`src/rtl/vga_sync_gen.sv`:
```
// ---------------------------------------------------------------------------
// vga_sync_gen
//
// Purpose:
//   Raster timing generator for a VGA-style display. A horizontal pixel
//   counter and a vertical line counter step once per enabled pixel tick and
//   wrap at the end of each line and frame. Sync pulses, the visible-area
//   flag, end-of-line/frame flags and a frame-start pulse are decoded from
//   the *next* counter values and registered. Every output therefore changes
//   on the same edge as the position it describes: there is no skew between
//   position and decodes.
//
// Parameters:
//   H_VIEW, H_FRONT, H_SYNC, H_BACK : horizontal timing, in pixels
//   V_VIEW, V_FRONT, V_SYNC, V_BACK : vertical timing, in lines
//   SYNC_ACTIVE_LOW                 : 1 = sync pulses drive low, 0 = high
//
// Ports:
//   clk         in   1  pixel clock, all state on the rising edge
//   reset       in   1  synchronous, active-high, overrides en
//   en          in   1  pixel-tick enable, state advances only when high
//   hpos        out 10  horizontal position, 0..H_TOTAL-1
//   vpos        out 10  vertical position, 0..V_TOTAL-1
//   hsync       out  1  horizontal sync
//   vsync       out  1  vertical sync (asserted for whole lines)
//   visible     out  1  position lies inside the active picture
//   hmax        out  1  hpos == H_TOTAL-1
//   vmax        out  1  vpos == V_TOTAL-1
//   frame_start out  1  one-tick pulse on the frame wrap into (0,0)
//   frame       out  8  frame counter, wraps modulo 256
// ---------------------------------------------------------------------------
module vga_sync_gen #(
  parameter int H_VIEW          = 640,
  parameter int H_FRONT         = 16,
  parameter int H_SYNC          = 96,
  parameter int H_BACK          = 48,
  parameter int V_VIEW          = 480,
  parameter int V_FRONT         = 10,
  parameter int V_SYNC          = 2,
  parameter int V_BACK          = 33,
  parameter int SYNC_ACTIVE_LOW = 1
) (
  input  logic       clk,
  input  logic       reset,
  input  logic       en,
  output logic [9:0] hpos,
  output logic [9:0] vpos,
  output logic       hsync,
  output logic       vsync,
  output logic       visible,
  output logic       hmax,
  output logic       vmax,
  output logic       frame_start,
  output logic [7:0] frame
);

  localparam int H_TOTAL = H_VIEW + H_FRONT + H_SYNC + H_BACK;
  localparam int V_TOTAL = V_VIEW + V_FRONT + V_SYNC + V_BACK;

  // Counter end points and decode boundaries, sized to the position width.
  localparam logic [9:0] H_LAST   = 10'(H_TOTAL - 1);
  localparam logic [9:0] V_LAST   = 10'(V_TOTAL - 1);
  localparam logic [9:0] H_VIS    = 10'(H_VIEW);
  localparam logic [9:0] V_VIS    = 10'(V_VIEW);
  localparam logic [9:0] HS_START = 10'(H_VIEW + H_FRONT);
  localparam logic [9:0] HS_END   = 10'(H_VIEW + H_FRONT + H_SYNC);
  localparam logic [9:0] VS_START = 10'(V_VIEW + V_FRONT);
  localparam logic [9:0] VS_END   = 10'(V_VIEW + V_FRONT + V_SYNC);

  // Maps a logical "pulse active" flag onto the configured pin polarity.
  function automatic logic sync_level(input logic active);
    if (SYNC_ACTIVE_LOW != 0) begin
      return ~active;
    end else begin
      return active;
    end
  endfunction

  // Idle level of both sync outputs, used by reset.
  localparam logic SYNC_IDLE = (SYNC_ACTIVE_LOW != 0) ? 1'b1 : 1'b0;

  // State registers.
  logic [9:0] hpos_r;
  logic [9:0] vpos_r;
  logic [7:0] frame_r;
  logic       hsync_r;
  logic       vsync_r;
  logic       visible_r;
  logic       hmax_r;
  logic       vmax_r;
  logic       frame_start_r;

  // Next-state values and decodes of those values.
  logic [9:0] hpos_s;
  logic [9:0] vpos_s;
  logic       frame_wrap_s;
  logic       hsync_act_s;
  logic       vsync_act_s;
  logic       visible_s;
  logic       hmax_s;
  logic       vmax_s;

  // Next position: step right, wrap to the next line, wrap to the next frame.
  // The ">=" compares fold any out-of-range value straight back to 0, so the
  // counters cannot get stuck outside their legal ranges.
  always_comb begin
    hpos_s       = hpos_r;
    vpos_s       = vpos_r;
    frame_wrap_s = 1'b0;
    if (en) begin
      if (hpos_r >= H_LAST) begin
        hpos_s = 10'd0;
        if (vpos_r >= V_LAST) begin
          vpos_s       = 10'd0;
          frame_wrap_s = 1'b1;
        end else begin
          vpos_s = vpos_r + 10'd1;
        end
      end else begin
        hpos_s = hpos_r + 10'd1;
      end
    end else begin
      hpos_s = hpos_r;
      vpos_s = vpos_r;
    end
  end

  // Decodes of the next position; registering these keeps them aligned
  // with the position registers.
  always_comb begin
    hsync_act_s = (hpos_s >= HS_START) && (hpos_s < HS_END);
    vsync_act_s = (vpos_s >= VS_START) && (vpos_s < VS_END);
    visible_s   = (hpos_s < H_VIS) && (vpos_s < V_VIS);
    hmax_s      = (hpos_s == H_LAST);
    vmax_s      = (vpos_s == V_LAST);
  end

  // Position, frame count and registered decodes; reset overrides en.
  always_ff @(posedge clk) begin
    if (reset) begin
      hpos_r        <= 10'd0;
      vpos_r        <= 10'd0;
      frame_r       <= 8'd0;
      hsync_r       <= SYNC_IDLE;
      vsync_r       <= SYNC_IDLE;
      visible_r     <= 1'b1;
      hmax_r        <= 1'b0;
      vmax_r        <= 1'b0;
      frame_start_r <= 1'b0;
    end else if (en) begin
      hpos_r        <= hpos_s;
      vpos_r        <= vpos_s;
      frame_r       <= frame_wrap_s ? (frame_r + 8'd1) : frame_r;
      hsync_r       <= sync_level(hsync_act_s);
      vsync_r       <= sync_level(vsync_act_s);
      visible_r     <= visible_s;
      hmax_r        <= hmax_s;
      vmax_r        <= vmax_s;
      frame_start_r <= frame_wrap_s;
    end else begin
      // Everything holds except the frame pulse, which must not stretch
      // across idle cycles.
      frame_start_r <= 1'b0;
    end
  end

  assign hpos        = hpos_r;
  assign vpos        = vpos_r;
  assign frame       = frame_r;
  assign hsync       = hsync_r;
  assign vsync       = vsync_r;
  assign visible     = visible_r;
  assign hmax        = hmax_r;
  assign vmax        = vmax_r;
  assign frame_start = frame_start_r;

endmodule
```
`config.mk`:
```
export PLATFORM = asap7
export DESIGN_NAME = vga_sync_gen
export DESIGN_NICKNAME = d
export VERILOG_FILES = /design/src/rtl/vga_sync_gen.sv
export SDC_FILE = /design/constraint.sdc
export NUM_CORES = 1
export LEC_CHECK = 0
export BUFFER_PORTS_ARGS = -buffer_cell BUFx2_ASAP7_75t_R
export CAP_MARGIN = 10
export CELL_PAD_IN_SITES_DETAIL_PLACEMENT = 1
export CELL_PAD_IN_SITES_GLOBAL_PLACEMENT = 1
export CORE_MARGIN = 1.2
export CORE_UTILIZATION = 40
export CORNER = BC
export DETAILED_ROUTE_END_ITERATION = 10
export GPL_TIMING_DRIVEN = 0
export HOLD_SLACK_MARGIN = 2.0
export PLACE_DENSITY_LB_ADDON = 0.1
export SYNTH_ARGS = -nofsm -noshare
export SYNTH_HDL_FRONTEND = slang
export SYNTH_SLANG_ARGS = --single-unit
```
`constraint.sdc`:
```
# times in ps, capacitances in fF
create_clock -name clk -period 390 [get_ports clk]
set_input_delay 19.5 -clock clk [delete_from_list [all_inputs] [get_ports clk]]
set_output_delay 19.5 -clock clk [all_outputs]
set_load 0.5 [all_outputs]
```
`asap7_excerpts/config.mk`:
```
# Some lines of asap7/config.mk
# The design's config.mk overrides what is set with ?=.
export DONT_USE_CELLS          = *x1p*_ASAP7* *xp*_ASAP7*
export DONT_USE_CELLS          += SDF* ICG*
export IO_PLACER_H             ?= M4
export IO_PLACER_V             ?= M5
export PLACE_DENSITY ?= 0.60
export MIN_ROUTING_LAYER       ?= M2
export MIN_CLK_ROUTING_LAYER   ?= M4
export MAX_ROUTING_LAYER       ?= M7
```
`asap7_excerpts/tech.lef`:
```
# Some lines of asap7/lef/asap7_tech_1x_201209.lef
LAYER M1
  TYPE ROUTING ;
  DIRECTION VERTICAL ;
  PITCH 0.036 ;
  WIDTH 0.018 ;
END M1
LAYER M2
  TYPE ROUTING ;
  DIRECTION HORIZONTAL ;
  WIDTH 0.018 ;
  PITCH 0.045 0.036 ;
END M2
LAYER M3
  TYPE ROUTING ;
  DIRECTION VERTICAL ;
  PITCH 0.036 ;
  WIDTH 0.018 ;
END M3
LAYER M4
  TYPE ROUTING ;
  DIRECTION HORIZONTAL ;
  PITCH 0.048 ;
  WIDTH 0.024 ;
END M4
LAYER M5
  TYPE ROUTING ;
  DIRECTION VERTICAL ;
  PITCH 0.048 ;
  WIDTH 0.024 ;
END M5
LAYER M6
  TYPE ROUTING ;
  DIRECTION HORIZONTAL ;
  PITCH 0.064 ;
  WIDTH 0.032 ;
END M6
LAYER M7
  TYPE ROUTING ;
  DIRECTION VERTICAL ;
  PITCH 0.064 ;
  WIDTH 0.032 ;
  TYPE ROUTING ;
  DIRECTION VERTICAL ;
END M7
# Some lines of asap7/lef/asap7sc7p5t_28_R_1x_220121a.lef
SITE asap7sc7p5t
  CLASS CORE ;
  SIZE 0.054 BY 0.270 ;
END asap7sc7p5t
```
`asap7_excerpts/setRC.tcl`:
```
# Some lines of asap7/setRC.tcl
# Resistance in kohm and capacitance in fF, per um of wire. Final timing uses extracted values instead.
set_layer_rc -layer M2 -resistance 4.62311E-02 -capacitance 1.84542E-01
set_layer_rc -layer M3 -resistance 3.63251E-02 -capacitance 1.53955E-01
set_layer_rc -layer M4 -resistance 2.03083E-02 -capacitance 1.89434E-01
set_layer_rc -layer M5 -resistance 1.93005E-02 -capacitance 1.71593E-01
set_layer_rc -layer M6 -resistance 1.18619E-02 -capacitance 1.76146E-01
set_layer_rc -layer M7 -resistance 1.25311E-02 -capacitance 1.47030E-01
set_wire_rc -signal -resistance 3.23151E-02 -capacitance 1.73323E-01
set_wire_rc -clock -resistance 5.13971E-02 -capacitance 1.44549E-01
```
`asap7_excerpts/cells.lib`:
```
/* Parts of the Liberty data used for synthesis and timing (excerpt, values as in the source).
   Cells: for some kinds of gate, the type with the most total area after synthesis of run 1. Some
   cells of the worst setup path after layout of run 1 are included. Delay tables are given for some
   arcs of that path, cut to the rows and columns near its slews and loads. The other tables are
   samples, cut to their first index points. All files have the units and conditions of the first.
   Other cells, attributes and tables are omitted. */
/* asap7/lib/NLDM/asap7sc7p5t_AO_RVT_FF_nldm_211120.lib.gz */
library (asap7sc7p5t_AO_RVT_FF_nldm_211120) {
  delay_model : table_lookup;
  capacitive_load_unit (1,ff);
  leakage_power_unit : "1pW";
  time_unit : "1ps";
  voltage_unit : "1V";
  nom_temperature : 0;
  nom_voltage : 0.77;
  operating_conditions (PVT_0P77V_0C) {
    process : 1;
    temperature : 0;
    voltage : 0.77;
  }
  lu_table_template (delay_template_7x7_x1) {
    variable_1 : input_net_transition;
    variable_2 : total_output_net_capacitance;
  }
  cell (AOI21x1_ASAP7_75t_R) {
    area : 0.11664;
    pin (Y) {
      direction : output;
      function : "(!A1 * !B) + (!A2 * !B)";
      max_capacitance : 23.04;
      timing () {
        related_pin : "A2";
        timing_sense : negative_unate;
        timing_type : combinational;
        cell_rise (delay_template_7x7_x1) {
          index_1 ("20, 40, 80");
          index_2 ("2.88, 5.76, 11.52, 23.04");
          values ( \
            "16.7629, 24.143, 38.7732, 67.8957", \
            "20.4805, 28.7235, 43.594, 72.5818", \
            "26.1667, 36.0269, 52.7429, 82.5106" \
          );
        }
      }
    }
    pin (A1) {
      direction : input;
      capacitance : 1.23979;
    }
    pin (A2) {
      direction : input;
      capacitance : 1.08977;
    }
    pin (B) {
      direction : input;
      capacitance : 1.24162;
    }
  }
}
/* asap7/lib/NLDM/asap7sc7p5t_INVBUF_RVT_FF_nldm_220122.lib.gz */
library (asap7sc7p5t_INVBUF_RVT_FF_nldm_211120) {
  lu_table_template (delay_template_7x7_x1) {
    variable_1 : input_net_transition;
    variable_2 : total_output_net_capacitance;
  }
  power_lut_template (power_template_7x7_x1) {
    variable_1 : input_transition_time;
    variable_2 : total_output_net_capacitance;
  }
  cell (BUFx3_ASAP7_75t_R) {
    area : 0.08748;
    pin (Y) {
      direction : output;
      function : "A";
      max_capacitance : 92.16;
      timing () {
        related_pin : "A";
        timing_sense : positive_unate;
        timing_type : combinational;
        cell_fall (delay_template_7x7_x1) {
          index_1 ("10, 20");
          index_2 ("5.76, 11.52, 23.04");
          values ( \
            "18.1104, 22.91, 31.9999", \
            "21.196, 26.0084, 35.091" \
          );
        }
      }
    }
    pin (A) {
      direction : input;
      capacitance : 0.693513;
    }
  }
  cell (INVx1_ASAP7_75t_R) {
    area : 0.04374;
    leakage_power () {
      value : 32.6162;
    }
    pin (Y) {
      direction : output;
      function : "!A";
      max_capacitance : 46.08;
      internal_power () {
        related_pin : "A";
        rise_power (power_template_7x7_x1) {
          index_1 ("5, 10, 20");
          index_2 ("0.72, 1.44, 2.88");
          values ( \
            "0.156114, 0.160783, 0.164614", \
            "0.150311, 0.153121, 0.155965", \
            "0.152338, 0.153436, 0.154352" \
          );
        }
      }
    }
    pin (A) {
      direction : input;
      capacitance : 0.683716;
    }
  }
}
/* asap7/lib/NLDM/asap7sc7p5t_SIMPLE_RVT_FF_nldm_211120.lib.gz */
library (asap7sc7p5t_SIMPLE_RVT_FF_nldm_250407) {
  lu_table_template (delay_template_7x7) {
    variable_1 : input_net_transition;
    variable_2 : total_output_net_capacitance;
  }
  cell (AND2x2_ASAP7_75t_R) {
    area : 0.08748;
    pin (Y) {
      direction : output;
      function : "(A * B)";
      max_capacitance : 92.16;
      timing () {
        related_pin : "B";
        timing_sense : positive_unate;
        timing_type : combinational;
        cell_rise (delay_template_7x7) {
          index_1 ("5, 10, 20");
          index_2 ("1.44, 2.88");
          values ( \
            "14.5526, 17.064", \
            "16.0074, 18.5079", \
            "18.674, 21.1732" \
          );
        }
      }
    }
    pin (A) {
      direction : input;
      capacitance : 0.565527;
    }
    pin (B) {
      direction : input;
      capacitance : 0.577011;
    }
  }
  cell (OR2x2_ASAP7_75t_R) {
    area : 0.08748;
    pin (Y) {
      direction : output;
      function : "(A) + (B)";
      max_capacitance : 92.16;
      timing () {
        related_pin : "B";
        timing_sense : positive_unate;
        timing_type : combinational;
        cell_fall (delay_template_7x7) {
          index_1 ("20, 40");
          index_2 ("1.44, 2.88, 5.76");
          values ( \
            "20.7449, 23.1828, 27.2918", \
            "25.3558, 27.8826, 32.067" \
          );
        }
      }
    }
    pin (A) {
      direction : input;
      capacitance : 0.574119;
    }
    pin (B) {
      direction : input;
      capacitance : 0.572042;
    }
  }
  cell (OR5x1_ASAP7_75t_R) {
    area : 0.11664;
    pin (Y) {
      direction : output;
      function : "(A) + (B) + (C) + (D) + (E)";
      max_capacitance : 46.08;
      timing () {
        related_pin : "E";
        timing_sense : positive_unate;
        timing_type : combinational;
        cell_fall (delay_template_7x7) {
          index_1 ("5, 10, 20");
          index_2 ("1.44, 2.88, 5.76");
          values ( \
            "34.6834, 39.835, 48.3359", \
            "35.5111, 40.6736, 49.1681", \
            "36.968, 42.1233, 50.6051" \
          );
        }
      }
    }
    pin (A) {
      direction : input;
      capacitance : 0.56734;
    }
    pin (B) {
      direction : input;
      capacitance : 0.522478;
    }
    pin (C) {
      direction : input;
      capacitance : 0.520474;
    }
    pin (D) {
      direction : input;
      capacitance : 0.52088;
    }
    pin (E) {
      direction : input;
      capacitance : 0.561649;
    }
  }
  cell (XNOR2x2_ASAP7_75t_R) {
    area : 0.16038;
    cell_leakage_power : 154.365;
    leakage_power () {
      value : 154.365;
    }
    pin (Y) {
      direction : output;
      function : "(A * B) + (!A * !B)";
      max_capacitance : 92.16;
      timing () {
        related_pin : "B";
        timing_sense : non_unate;
        timing_type : combinational;
        cell_rise (delay_template_7x7) {
          index_1 ("10, 20");
          index_2 ("1.44, 2.88");
          values ( \
            "21.748, 24.0141", \
            "24.3823, 26.647" \
          );
        }
      }
    }
    pin (A) {
      direction : input;
      capacitance : 1.08224;
    }
    pin (B) {
      direction : input;
      capacitance : 1.01434;
    }
  }
}
/* asap7/lib/NLDM/asap7sc7p5t_SEQ_RVT_FF_nldm_220123.lib */
library (asap7sc7p5t_SEQ_RVT_FF_nldm_220123) {
  lu_table_template (delay_template_7x7) {
    variable_1 : input_net_transition;
    variable_2 : total_output_net_capacitance;
  }
  power_lut_template (passive_power_template_7x1) {
    variable_1 : input_transition_time;
  }
  cell (DFFHQNx1_ASAP7_75t_R) {
    area : 0.2916;
    leakage_power () {
      value : 150.698;
    }
    pin (QN) {
      direction : output;
      function : "IQN";
      max_capacitance : 46.08;
      timing () {
        related_pin : "CLK";
        timing_sense : non_unate;
        timing_type : rising_edge;
        cell_fall (delay_template_7x7) {
          index_1 ("20, 40");
          index_2 ("2.88, 5.76");
          values ( \
            "45.8049, 54.6668", \
            "49.7248, 58.5865" \
          );
        }
      }
    }
    pin (CLK) {
      direction : input;
      capacitance : 0.52201;
      internal_power () {
        when : "(!D * !QN)";
        fall_power (passive_power_template_7x1) {
          index_1 ("5, 10");
          values ( \
            "0.729938, 0.724046" \
          );
        }
      }
    }
    pin (D) {
      direction : input;
      capacitance : 0.62135;
    }
    ff (IQN,IQNN) {
      clocked_on : "CLK";
      next_state : "!D";
    }
  }
}
```
Cells and area after synthesis of run 1, for the excerpt's cell types
{"cell_type": "DFFHQNx1", "n": 34, "total_area_um2": 9.914}
{"cell_type": "INVx1", "n": 37, "total_area_um2": 1.618}
{"cell_type": "XNOR2x2", "n": 10, "total_area_um2": 1.604}
{"cell_type": "AND2x2", "n": 15, "total_area_um2": 1.312}
{"cell_type": "AOI21x1", "n": 9, "total_area_um2": 1.050}
{"cell_type": "OR2x2", "n": 9, "total_area_um2": 0.787}
{"cell_type": "OR5x1", "n": 5, "total_area_um2": 0.583}
{"cell_type": "BUFx3", "n": 1, "total_area_um2": 0.087}
{"cell_type": "other types (25)", "n": 106, "total_area_um2": 10.760}
{"cell_type": "total", "n": 226, "total_area_um2": 27.717}

Cell delays on the worst setup path of the routed design of run 1
Extracted parasitics: loads include the wires, and delays are computed at the effective capacitance, not at the whole load.
{"block": "layout_launch", "path_type": "reg2reg", "launch_clk_at_ps": 37.5}
{"cell_type": "DFFHQNx1", "pins": "CLK->QN", "edge_in_out": "rise->fall", "input_wire_delay_ps": 0.0, "input_slew_ps": 23.2, "load_cap_fF": 5.20, "cell_delay_ps": 53.3, "t_out_ps": 90.8}
{"cell_type": "OR2x2", "pins": "B->Y", "edge_in_out": "fall->fall", "input_wire_delay_ps": 0.4, "input_slew_ps": 37.3, "load_cap_fF": 2.11, "cell_delay_ps": 25.8, "t_out_ps": 116.9}
{"cell_type": "OR5x1", "pins": "E->Y", "edge_in_out": "fall->fall", "input_wire_delay_ps": 0.2, "input_slew_ps": 10.6, "load_cap_fF": 2.18, "cell_delay_ps": 38.2, "t_out_ps": 155.3}
{"cell_type": "BUFx3", "pins": "A->Y", "edge_in_out": "fall->fall", "input_wire_delay_ps": 0.2, "input_slew_ps": 20.0, "load_cap_fF": 11.17, "cell_delay_ps": 25.0, "t_out_ps": 180.5}
{"cell_type": "AOI21x1", "pins": "A2->Y", "edge_in_out": "fall->rise", "input_wire_delay_ps": 0.9, "input_slew_ps": 23.3, "load_cap_fF": 6.91, "cell_delay_ps": 27.6, "t_out_ps": 209.0}
{"cell_type": "AND5x1", "pins": "D->Y", "edge_in_out": "rise->rise", "input_wire_delay_ps": 0.5, "input_slew_ps": 49.3, "load_cap_fF": 1.18, "cell_delay_ps": 35.1, "t_out_ps": 244.6}
{"cell_type": "XNOR2x2", "pins": "B->Y", "edge_in_out": "rise->rise", "input_wire_delay_ps": 0.1, "input_slew_ps": 15.1, "load_cap_fF": 0.72, "cell_delay_ps": 22.0, "t_out_ps": 266.7}
{"cell_type": "AND2x2", "pins": "B->Y", "edge_in_out": "rise->rise", "input_wire_delay_ps": 0.1, "input_slew_ps": 6.8, "load_cap_fF": 0.81, "cell_delay_ps": 14.0, "t_out_ps": 280.7}
{"block": "layout_path_end", "t_arrival_ps": 280.8, "required_time_ps": 421.2, "path_slack_ps": 140.3}

==> metrics.md, run 1 <==
| Metric | Value |
|---|---|
| Initial core utilization | approximately 41% |
| Int Pwr | 189 uW |
| Multi-input gate area | 15.4 um^2 |
| Yosys Warn Count | 1 |
| Async set-reset flop share out of synthesis | 0% |
| Worst min path class | input port to flop |
| Core Box Area | 66.9 um^2 |
| Inst Count DP | 321 |
| Sw Pwr | roughly 55 uW |
| Crit start category | flop |
| Simple logic cell fraction of the synthesized area | 29.2% |
| VDD IR max | roughly 1700 uV |
| Synth area leaders | DFFHQNx1, INVx1, XNOR2x2 |
| Unrepaired setup endpoints after global routing | no |
| Sequential cell area | between 9 and 10 um^2 |
| Cells after Synth | 226 |
| Main synth FF type | DFFHQNx1 |
| Fmax | between 4000 and 5000 MHz |
| Hold Vio Cnt, Final | 0 |
| Number of CTS-inserted buffers | 5 |
| Synth top area share | a little over a third |
| Clock power frac | 40.0% |
| TritonCTS clock tree | built |
| Site Rows | 30 |
| GRT Overall Usage | 6.70% |
| Area Overhead vs Synth | 18.5% |
| Drt pass-1 iters | 3 |
| DR WL M4 | 33 um |
| Pwr/cell area | roughly 7400 nW/um^2 |
| Area leader, netlist | DFFHQNx1 |
| FF+latch count, synth | 34 |
| Number of fill cells | 512 |
| DRC | 0 |
| Slew HR | 81.1% |
| Clock latency at the later pin of the worst-skew pair | 38 ps |
| Crit path time final | 250 ps |
| Routability cong. | roughly 0.53 |
| Clk buf depth | 2 |
| Die Ht | 10.7 um |
| Syn_nets | 229 |
| Period utilization | 64.0% |
| Setup tns final | 0 ps |
| Max-cap violations | 0 |
| DR iter-0 viols | 27 |
| CTS resizes | 0 |
| Worst path arrival time | roughly 280 ps |
| Cell Count, Final, Fillers Out | 328 |
| Post-synth cell types | 33 |
| First-pass GRT wire length | 970 um |
| Routed WL | 595 um |
| Post-Syn Area | approximately 28 um^2 |
| CP required | 421 ps |
| Antenna Cells | 0 |
| Avg Synthesized Cell Area | roughly 0.12 um^2 |
| DR WL M3 | 264 um |
| Largest family of logic cells by synthesized area | simple AND/OR/NAND/NOR gates |
| Final net count | 271 |
| XOR/XNOR Fraction of Synth Area | 5.79% |
| Reg power frac | 54.6% |
| Die Area | 115 um^2 |
| Logic pwr share | about 5.4% |
| Port bufs | 35 |
| # hold bufs at CTS | 0 |
| Sequential share of the synthesized area | 35.8% |
| Antenna-violating nets left | 0 |
| Adder-cell area share of the yosys netlist | 0% |
| DIE WIDTH | 10.7 um |
| Worst-margin pin slew | 60.6 ps |
| Worst R2R Setup Slack | 140 ps |
| CP endpoint kind | flop |
| Status | complete, no violations |
| Area fraction in compound gates after synthesis | 20.5% |
| Reg clk slew, reported paths | 24 ps |
| Post-DP HPWL | about 450 um |
| Clock Skew | about 3.2 ps |
| Count leader, synth | INVx1 |
| Crit path kind | flop to flop |
| Largest net degree at the start of global routing | 11 |
| Clk root buf | BUFx2 |
| WL M2 | 278 um |
| Number of I/O pins | 37 |
| CTS Sinks | 34 |
| Vias in the first global route | 2,091 |
| Final global-route overflow total | 0 |
| Max FO, Critical Path | 10 |
| Share of cells above drive strength 1 | 37.3% |
| # Post-CTS Setup Buffers | 0 |
| WL per Instance | 1.81 um |
| Commonest cells post-synth | INVx1, DFFHQNx1, AND2x2, OR3x1 |
| Max-slew violations | 0 |
| Sw Ratio | 22.4% |
| Vias | around 2,100 |
| H-tree depth | 2 |
| Setup violations, final | 0 |
| Vias/cell | 6.25 |
| Pleak | 21.2 nW |
==> through the flow <==
step	hold slack, ps	instance area (um^2)	power, mW	util (%)	worst slack (ps)
finish	11.1	32.8	0.244	49.1	140
global route	11.0	32.8	0.249	49.1	136
CTS	10.5	32.8	0.245	49.1	142
detailed placement	48.6	32.0	0.152	47.8	139
global placement	48.1	32.0	0.152	47.8	138
floorplan	36.9	27.7	0.148	-	153
==> layer usage <==
layer | global-route usage [%] | part of all wire (%)
M2 | 16.2 | 47
M3 | 12.7 | 44
M6 | 0 | 0
M7 | 0 | 0
M4 | 2.08 | 5.5
M5 | 1.64 | 3.0
==> layout by cell type, fill, tap and decap left out, types with 5 or more instances in the layout <==
cell type and count:
DFFHQNx1 34, AND4x1 5, OR3x1 15, OR2x2 9, XNOR2x2 10, AND2x2 15, AOI21x1 9, INVx1 37
OA21x2 5, BUFx2 48, AO21x1 13, NAND2x1 9, OR5x1 5, AND3x1 13, NOR2x1 7
==> critical path: stages (launching register included) <==
cell and delay (ps):
DFFHQNx1 53, OR2x2 26, OR5x1 38, BUFx3 25, AOI21x1 28, AND5x1 35, XNOR2x2 22, AND2x2 14
==> cell families after synthesis <==
logic type,after synthesis
and+or+nand+nor,87
buffers and inverters,47
AOI/OAI and AO/OA,48
DFF,34
xor gates and xnor gates,10
==> area by class of cell <==
| type | count | share of cell area, % |
|---|---|---|
| buffer | 10 | 2.49 |
| inverter | 37 | 4.93 |
| timing repair buffer | 35 | 7.77 |
| tap | 60 | 5.33 |
| clock buffer | 7 | 2.53 |
| multi-input combinational | 145 | 46.8 |
| sequential | 34 | 30.2 |
==> registers in the layout, indices dropped and copies added, names as in the netlist <==
register / flops
frame: 8
frame_start: 1
hmax: 1
hpos: 10
hsync: 1
visible: 1
vmax: 1
vpos: 10
vsync: 1
==> power groups by stage <==
stage / sequential [mW] / combinational [mW] / clock [mW]
after floorplan: 0.138 / 0.0101 / 0
after detailed placement: 0.139 / 0.0134 / 0
after global placement: 0.139 / 0.0133 / 0
final: 0.133 / 0.0132 / 0.0976
after CTS: 0.133 / 0.0134 / 0.0981
after global routing: 0.133 / 0.0140 / 0.102
==> worst paths after layout <==
kind | from | endpoint | cells past startpoint
worst max-delay path | hpos[4] | frame[7] | 7
worst min-delay path | reset | vmax | 4
worst max register to register | hpos[4] | frame[7] | 7
worst min register to register | frame[5] | frame[5] | 2
Note: power is estimated with default switching activity, not from simulation.
==> run 2: changes to the inputs <==
==> constraint.sdc (replaced) <==
# times in ps, capacitances in fF
create_clock -name clk -period 240 [get_ports clk]
set_input_delay 12 -clock clk [delete_from_list [all_inputs] [get_ports clk]]
set_output_delay 12 -clock clk [all_outputs]
set_load 0.5 [all_outputs]
==> run 2 against run 1 <==
  * Critical path depth unchanged
  * Clock skew down 0.26 ps
  * Wire length up 3.7%
  * Cell count up 3.4%
  * Sequential share of layout area down 0.75 points
  * Largest power group unchanged
  * Final area up 3.2%
  * Largest cell class unchanged
  * Global-route usage up 0.063 points
  * First-iteration DRC count down 3.7%
  * Sequential power up 62%
==> metrics.md, run 2 (synthesized netlist as in run 1, its figures left out) <==
| Metric | Value |
|---|---|
| Status | complete, no violations |
| Site Rows | 30 |
| Buffer and inverter count on the worst path | 1 |
| Period utilization | 97.5% |
| DIE WIDTH | 10.7 um |
| Crit path max-delay family | simple AND/OR/NAND/NOR gates |
| Setup violations, final | 0 |
| Die Area | 115 um^2 |
| Crit start category | flop |
| Crit path time final | 234 ps |
| Die Ht | 10.7 um |
| Clock Skew | 2.89 ps |
| Most frequent CP cell | OR5x1 |
| Pwr/cell area | 11,700 nW/um^2 |
| Dpl cell area | 32.0 um^2 |
| Worst-margin pin slew | 63.1 ps |
| Max FO, Critical Path | 10 |
| First-pass GRT wire length | 976 um |
| # hold bufs at CTS | 0 |
| GRT Overall Usage | 6.77% |
| Core Box Area | 66.9 um^2 |
| WL per Instance | 1.82 um |
| Inst Count DP | 321 |
| Vias/cell | around 6.4 |
| Number of I/O pins | 37 |
| Commonest non-fill, non-tap cell in the layout | BUFx2 |
| Routed WL | 617 um |
| Largest net degree at the start of global routing | 11 |
| Antenna Cells | 0 |
| Largest stage delay, worst path | 44 ps |
| CP endpoint kind | flop |
| Drt pass-1 iters | 2 |
| Worst path arrival time | approximately 270 ps |
| Unrepaired setup endpoints after global routing | no |
| Crit path kind | flop to flop |
| Slew HR | 80.3% |
| Share of cells above drive strength 1 | 41.2% |
| CTS Sinks | 34 |
| TritonCTS clock tree | built |
| DRC | 0 |
| Worst min path class | input port to flop |
| Fmax | 4270 MHz |
| Clock latency at the later pin of the worst-skew pair | between 30 and 40 ps |
| Clk buf depth | 2 |
| Antenna-violating nets left | 0 |
| Final net count | 282 |
| Reg clk slew, reported paths | 25 ps |
| Vias in the first global route | 2,103 |
| H-tree depth | 2 |
| Worst R2R Setup Slack | 6 ps |
| Initial core utilization | 41.4% |
| Port bufs | 35 |
| Worst Setup Slack, final | 6.04 ps |
| Vias | 2,158 |
| Max-slew violations | 0 |
| CP required | 274 ps |
| Number of fill cells | approximately 520 |
| Most frequent cells in the layout | BUFx2, INVx1, DFFHQNx1 |
| Cell Count, Final, Fillers Out | approximately 340 |
| DP Worst Slack | -10.6 ps |
| Max-cap violations | 0 |
| Design area | 33.9 um^2 |
| Routability cong. | 0.533 |
| Post-DP HPWL | 449 um |
| Hold Vio Cnt, Final | 0 |
| Clk root buf | BUFx2 |
| DR iter-0 viols | 26 |
| Final global-route overflow total | 0 |
| Pleak | between 20 and 25 nW |
| Area Overhead vs Synth | 22.2% |
| Number of CTS-inserted buffers | 5 |
| VDD IR max | 2830 uV |
| Worst path slowest cell | DFFHQNx1 |
| CP cell instances | OR2x2 > OR5x1 > BUFx3 > AO21x1 > OR5x1 > XNOR2x2 > AND2x2 |
==> run 2: changes by cell type in the layout (fill, tap and decap cells not counted), sizes merged <==
cell,previous run,this run
BUF,52,63
==> run 2: worst reg2reg max path, delay by kind of cell (launching register included) <==
kind                      cells  stage delay, ps
and+or+nand+nor               4             116
buffers and inverters         1              25
xor gates and xnor gates      1              23
AOI/OAI and AO/OA             1              22
DFF                           1              44
==> run 2: cell type report <==
| class | count | area, um^2 | area share [%] |
|---|---|---|---|
| Multi-Input combinational cell | 145 | 15.4 | 45.4 |
| Sequential cell | 34 | 9.97 | 29.4 |
| Timing Repair Buffer | 46 | 3.51 | 10.4 |
| Tap cell | 60 | 1.75 | 5.16 |
| Inverter | 37 | 1.62 | 4.78 |
| Clock buffer | 7 | 0.831 | 2.45 |
| Buffer | 10 | 0.831 | 2.45 |
==> run 2: repair_timing <==
item / 4_1_cts / 5_1_grt
endpoints found under the setup margin: 5 / 6
pin swaps: 0 / 1
gates resized for setup: 2 / 3
gates cloned: 0 / 0
setup buffers: 5 / 6
==> run 2: layer usage <==
metal	vias up	routed length, um	part of all wire (%)	track usage [%]
M2	1164	279	45	16.2
M3	93	282	46	12.9
M6	0	0	0	0
M5	0	18	2.9	1.64
M4	25	36	5.8	2.08
M1	876	-	-	-
M7	-	0	0	0
==> run 2: power by group <==
| group | internal, mW | switching [mW] | total, mW |
|---|---|---|---|
| logic | 0.00994 | 0.0129 | 0.0228 |
| clock network | 0.0842 | 0.0743 | 0.158 |
| registers | 0.214 | 0.00183 | 0.216 |
| total | 0.308 | 0.0890 | 0.397 |
==> run 2: stage by stage <==
step | utilization [%] | setup TNS, ps | power, mW | hold WS (ps)
after global placement | 47.8 | -40.1 | 0.247 | 46.4
after CTS | 49.8 | 0 | 0.398 | 3.01
after floorplan | - | 0 | 0.241 | 29.4
final | 50.6 | 0 | 0.397 | 3.52
after global routing | 50.6 | 0 | 0.406 | 3.52
after detailed placement | 47.8 | -37.4 | 0.247 | 46.3
==> run 2: worst paths after layout <==
kind,to,from,cells after the start
max,frame[6],hpos[1],7
min,vmax,reset,4
max reg2reg,frame[6],hpos[1],7
min reg2reg,frame[5],frame[5],2
==> run 3: changes to the inputs <==
--- a/config.mk
+++ b/config.mk
@@ -10,7 +10,7 @@
 export CELL_PAD_IN_SITES_DETAIL_PLACEMENT = 1
 export CELL_PAD_IN_SITES_GLOBAL_PLACEMENT = 1
 export CORE_MARGIN = 1.2
-export CORE_UTILIZATION = 40
+export CORE_UTILIZATION = 39
 export CORNER = BC
 export DETAILED_ROUTE_END_ITERATION = 10
 export GPL_TIMING_DRIVEN = 0
==> constraint.sdc (replaced) <==
# times in ps, capacitances in fF
create_clock -name clk -period 200 [get_ports clk]
set_input_delay 10 -clock clk [delete_from_list [all_inputs] [get_ports clk]]
set_output_delay 10 -clock clk [all_outputs]
set_load 0.5 [all_outputs]
==> run 3 against run 2 <==
  * The run now ends with negative setup slack unresolved
  * First-iteration DRC count grew 31%
  * Worst hold slack gained 1.2 ps
  * Critical path depth is the same
  * Worst setup slack lost 26 ps
  * Non-clock buffer count grew 21
  * Sequential power grew 20%
==> metrics.md, run 3 (synthesized netlist as in run 1, its figures left out) <==
| Metric | Value |
|---|---|
| Port bufs | 35 |
| Antenna-violating nets left | 0 |
| Commonest non-fill, non-tap cell in the layout | BUFx2 |
| Crit start category | flop |
| Vias in the first global route | 2,169 |
| Worst min path class | input port to flop |
| CP endpoint kind | flop |
| Worst Setup Slack, final | -20.2 ps |
| DR WL M3 | roughly 300 um |
| DR iter-0 viols | 34 |
| CTS Sinks | 34 |
| DIE WIDTH | 10.8 um |
| Max-cap violations | 0 |
| Share of cells above drive strength 1 | about 48% |
| Antenna Cells | 0 |
| Area Overhead vs Synth | 33.1% |
| Clk root buf | BUFx2 |
| Final net count | roughly 300 |
| Most frequent cells in the layout | BUFx2, INVx1, BUFx3, DFFHQNx1, AND2x2 |
| WL M2 | 281 um |
| Pwr/cell area | around 15,000 nW/um^2 |
| Clock latency at the later pin of the worst-skew pair | 40 ps |
| Post-DP HPWL | 450 um |
| Hold Vio Cnt, Final | 0 |
| Vias/cell | 6.29 |
| Unrepaired setup endpoints after global routing | yes |
| Setup violations, final | 18 |
| DRC | 0 |
| Largest net degree at the start of global routing | 13 |
| Site Rows | 30 |
| Initial core utilization | approximately two fifths |
| Core Box Area | 67.8 um^2 |
| Period utilization | 110% |
| Worst-margin pin slew | between 60 and 70 ps |
| Number of fill cells | about 530 |
| Dpl cell area | around 32 um^2 |
| Number of CTS-inserted buffers | 5 |
| Max FO, Critical Path | 8 |
| Cell Count, Final, Fillers Out | 361 |
| Drt pass-1 iters | 3 |
| DR WL M4 | 42 um |
| Routed WL | around 650 um |
| TritonCTS clock tree | built |
| Vias | 2,269 |
| Design area | 36.9 um^2 |
| Fmax | 4540 MHz |
| Sequential cell area | 10.0 um^2 |
| Clock Skew | 3.77 ps |
| Pleak | 28.4 nW |
| First-pass GRT wire length | 1050 um |
| Reg clk slew, reported paths | ~29 ps |
| GRT Overall Usage | under 10% |
| H-tree depth | 2 |
| Status | finished with violations |
| Crit path kind | flop to flop |
| Slew HR | 80.1% |
| Worst path arrival time | 255 ps |
| Die Area | 117 um^2 |
| Number of I/O pins | 37 |
| Die Ht | 10.8 um |
| Inst Count DP | 321 |
| Crit path time final | 220 ps |
| WL per Instance | around 1.8 um |
| Failing checks | negative setup slack |
| Routability cong. | 0.540 |
| CP required | 235 ps |
| Final global-route overflow total | 0 |
| Multi-input gate area | 15.5 um^2 |
| VDD IR max | roughly 5800 uV |
| Clk buf depth | 2 |
| Max-slew violations | 0 |
## run 3: critical path, stage by stage, from the launching register on
cell      delay (ps)
DFFHQNx1          45
OR2x2             23
OR5x1             39
BUFx6f            19
AOI21x1           19
AND5x1            33
XNOR2x2           22
AND2x2            14
## run 3: layer usage
layer | up-vias | share of wire (%) | global-route usage (%)
M7 | - | 0 | 0
M2 | 1226 | 43 | 15.9
M3 | 98 | 47 | 13.1
M5 | 0 | 2.8 | 2.00
M6 | 0 | 0 | 0
M4 | 26 | 6.5 | 2.23
M1 | 919 | - | -
## run 3: cell type report
| type | count | share of cell area [%] |
|---|---|---|
| Sequential cell | 34 | 27.1 |
| Clock buffer | 7 | 3.36 |
| Tap cell | 60 | 4.74 |
| Buffer | 10 | 2.84 |
| Multi-Input combinational cell | 145 | 42.1 |
| Inverter | 37 | 4.39 |
| Timing Repair Buffer | 67 | 15.3 |
| Clock inverter | 1 | 0.198 |
## run 3: final timing paths
check,start,to,slack (ps),cells past startpoint
min reg2reg,frame[5],frame[5],49,2
max reg2reg,hpos[1],frame[7],-20,7
min,en,hmax,5,3
max,hpos[1],frame[7],-20,7
## run 3: where the power goes
part	internal (mW)	switching [mW]
sequential	0.257	0.00156
clock	0.169	0.102
combinational	0.0133	0.0166
## run 3: repair_timing
action                     in CTS  in global routing
setup buffers                  26                  5
hold buffers                    1                  0
pin swaps                      12                 11
gates resized for setup        10                  7
setup endpoints to repair      16                 20
hold endpoints to repair        1                  0
## run 3: stage by stage
step	utilization [%]	setup WS (ps)	TNS, ps	power [mW]	hold WS, ps
detailed placement	47.5	-45.1	-412	0.296	44.9
global placement	47.5	-44.4	-403	0.296	44.2
global route	54.4	-24.6	-317	0.574	3.24
floorplan	-	-30.7	-200	0.289	27.4
CTS	53.3	-19.2	-159	0.564	3.11
finish	54.4	-20.2	-228	0.560	4.74
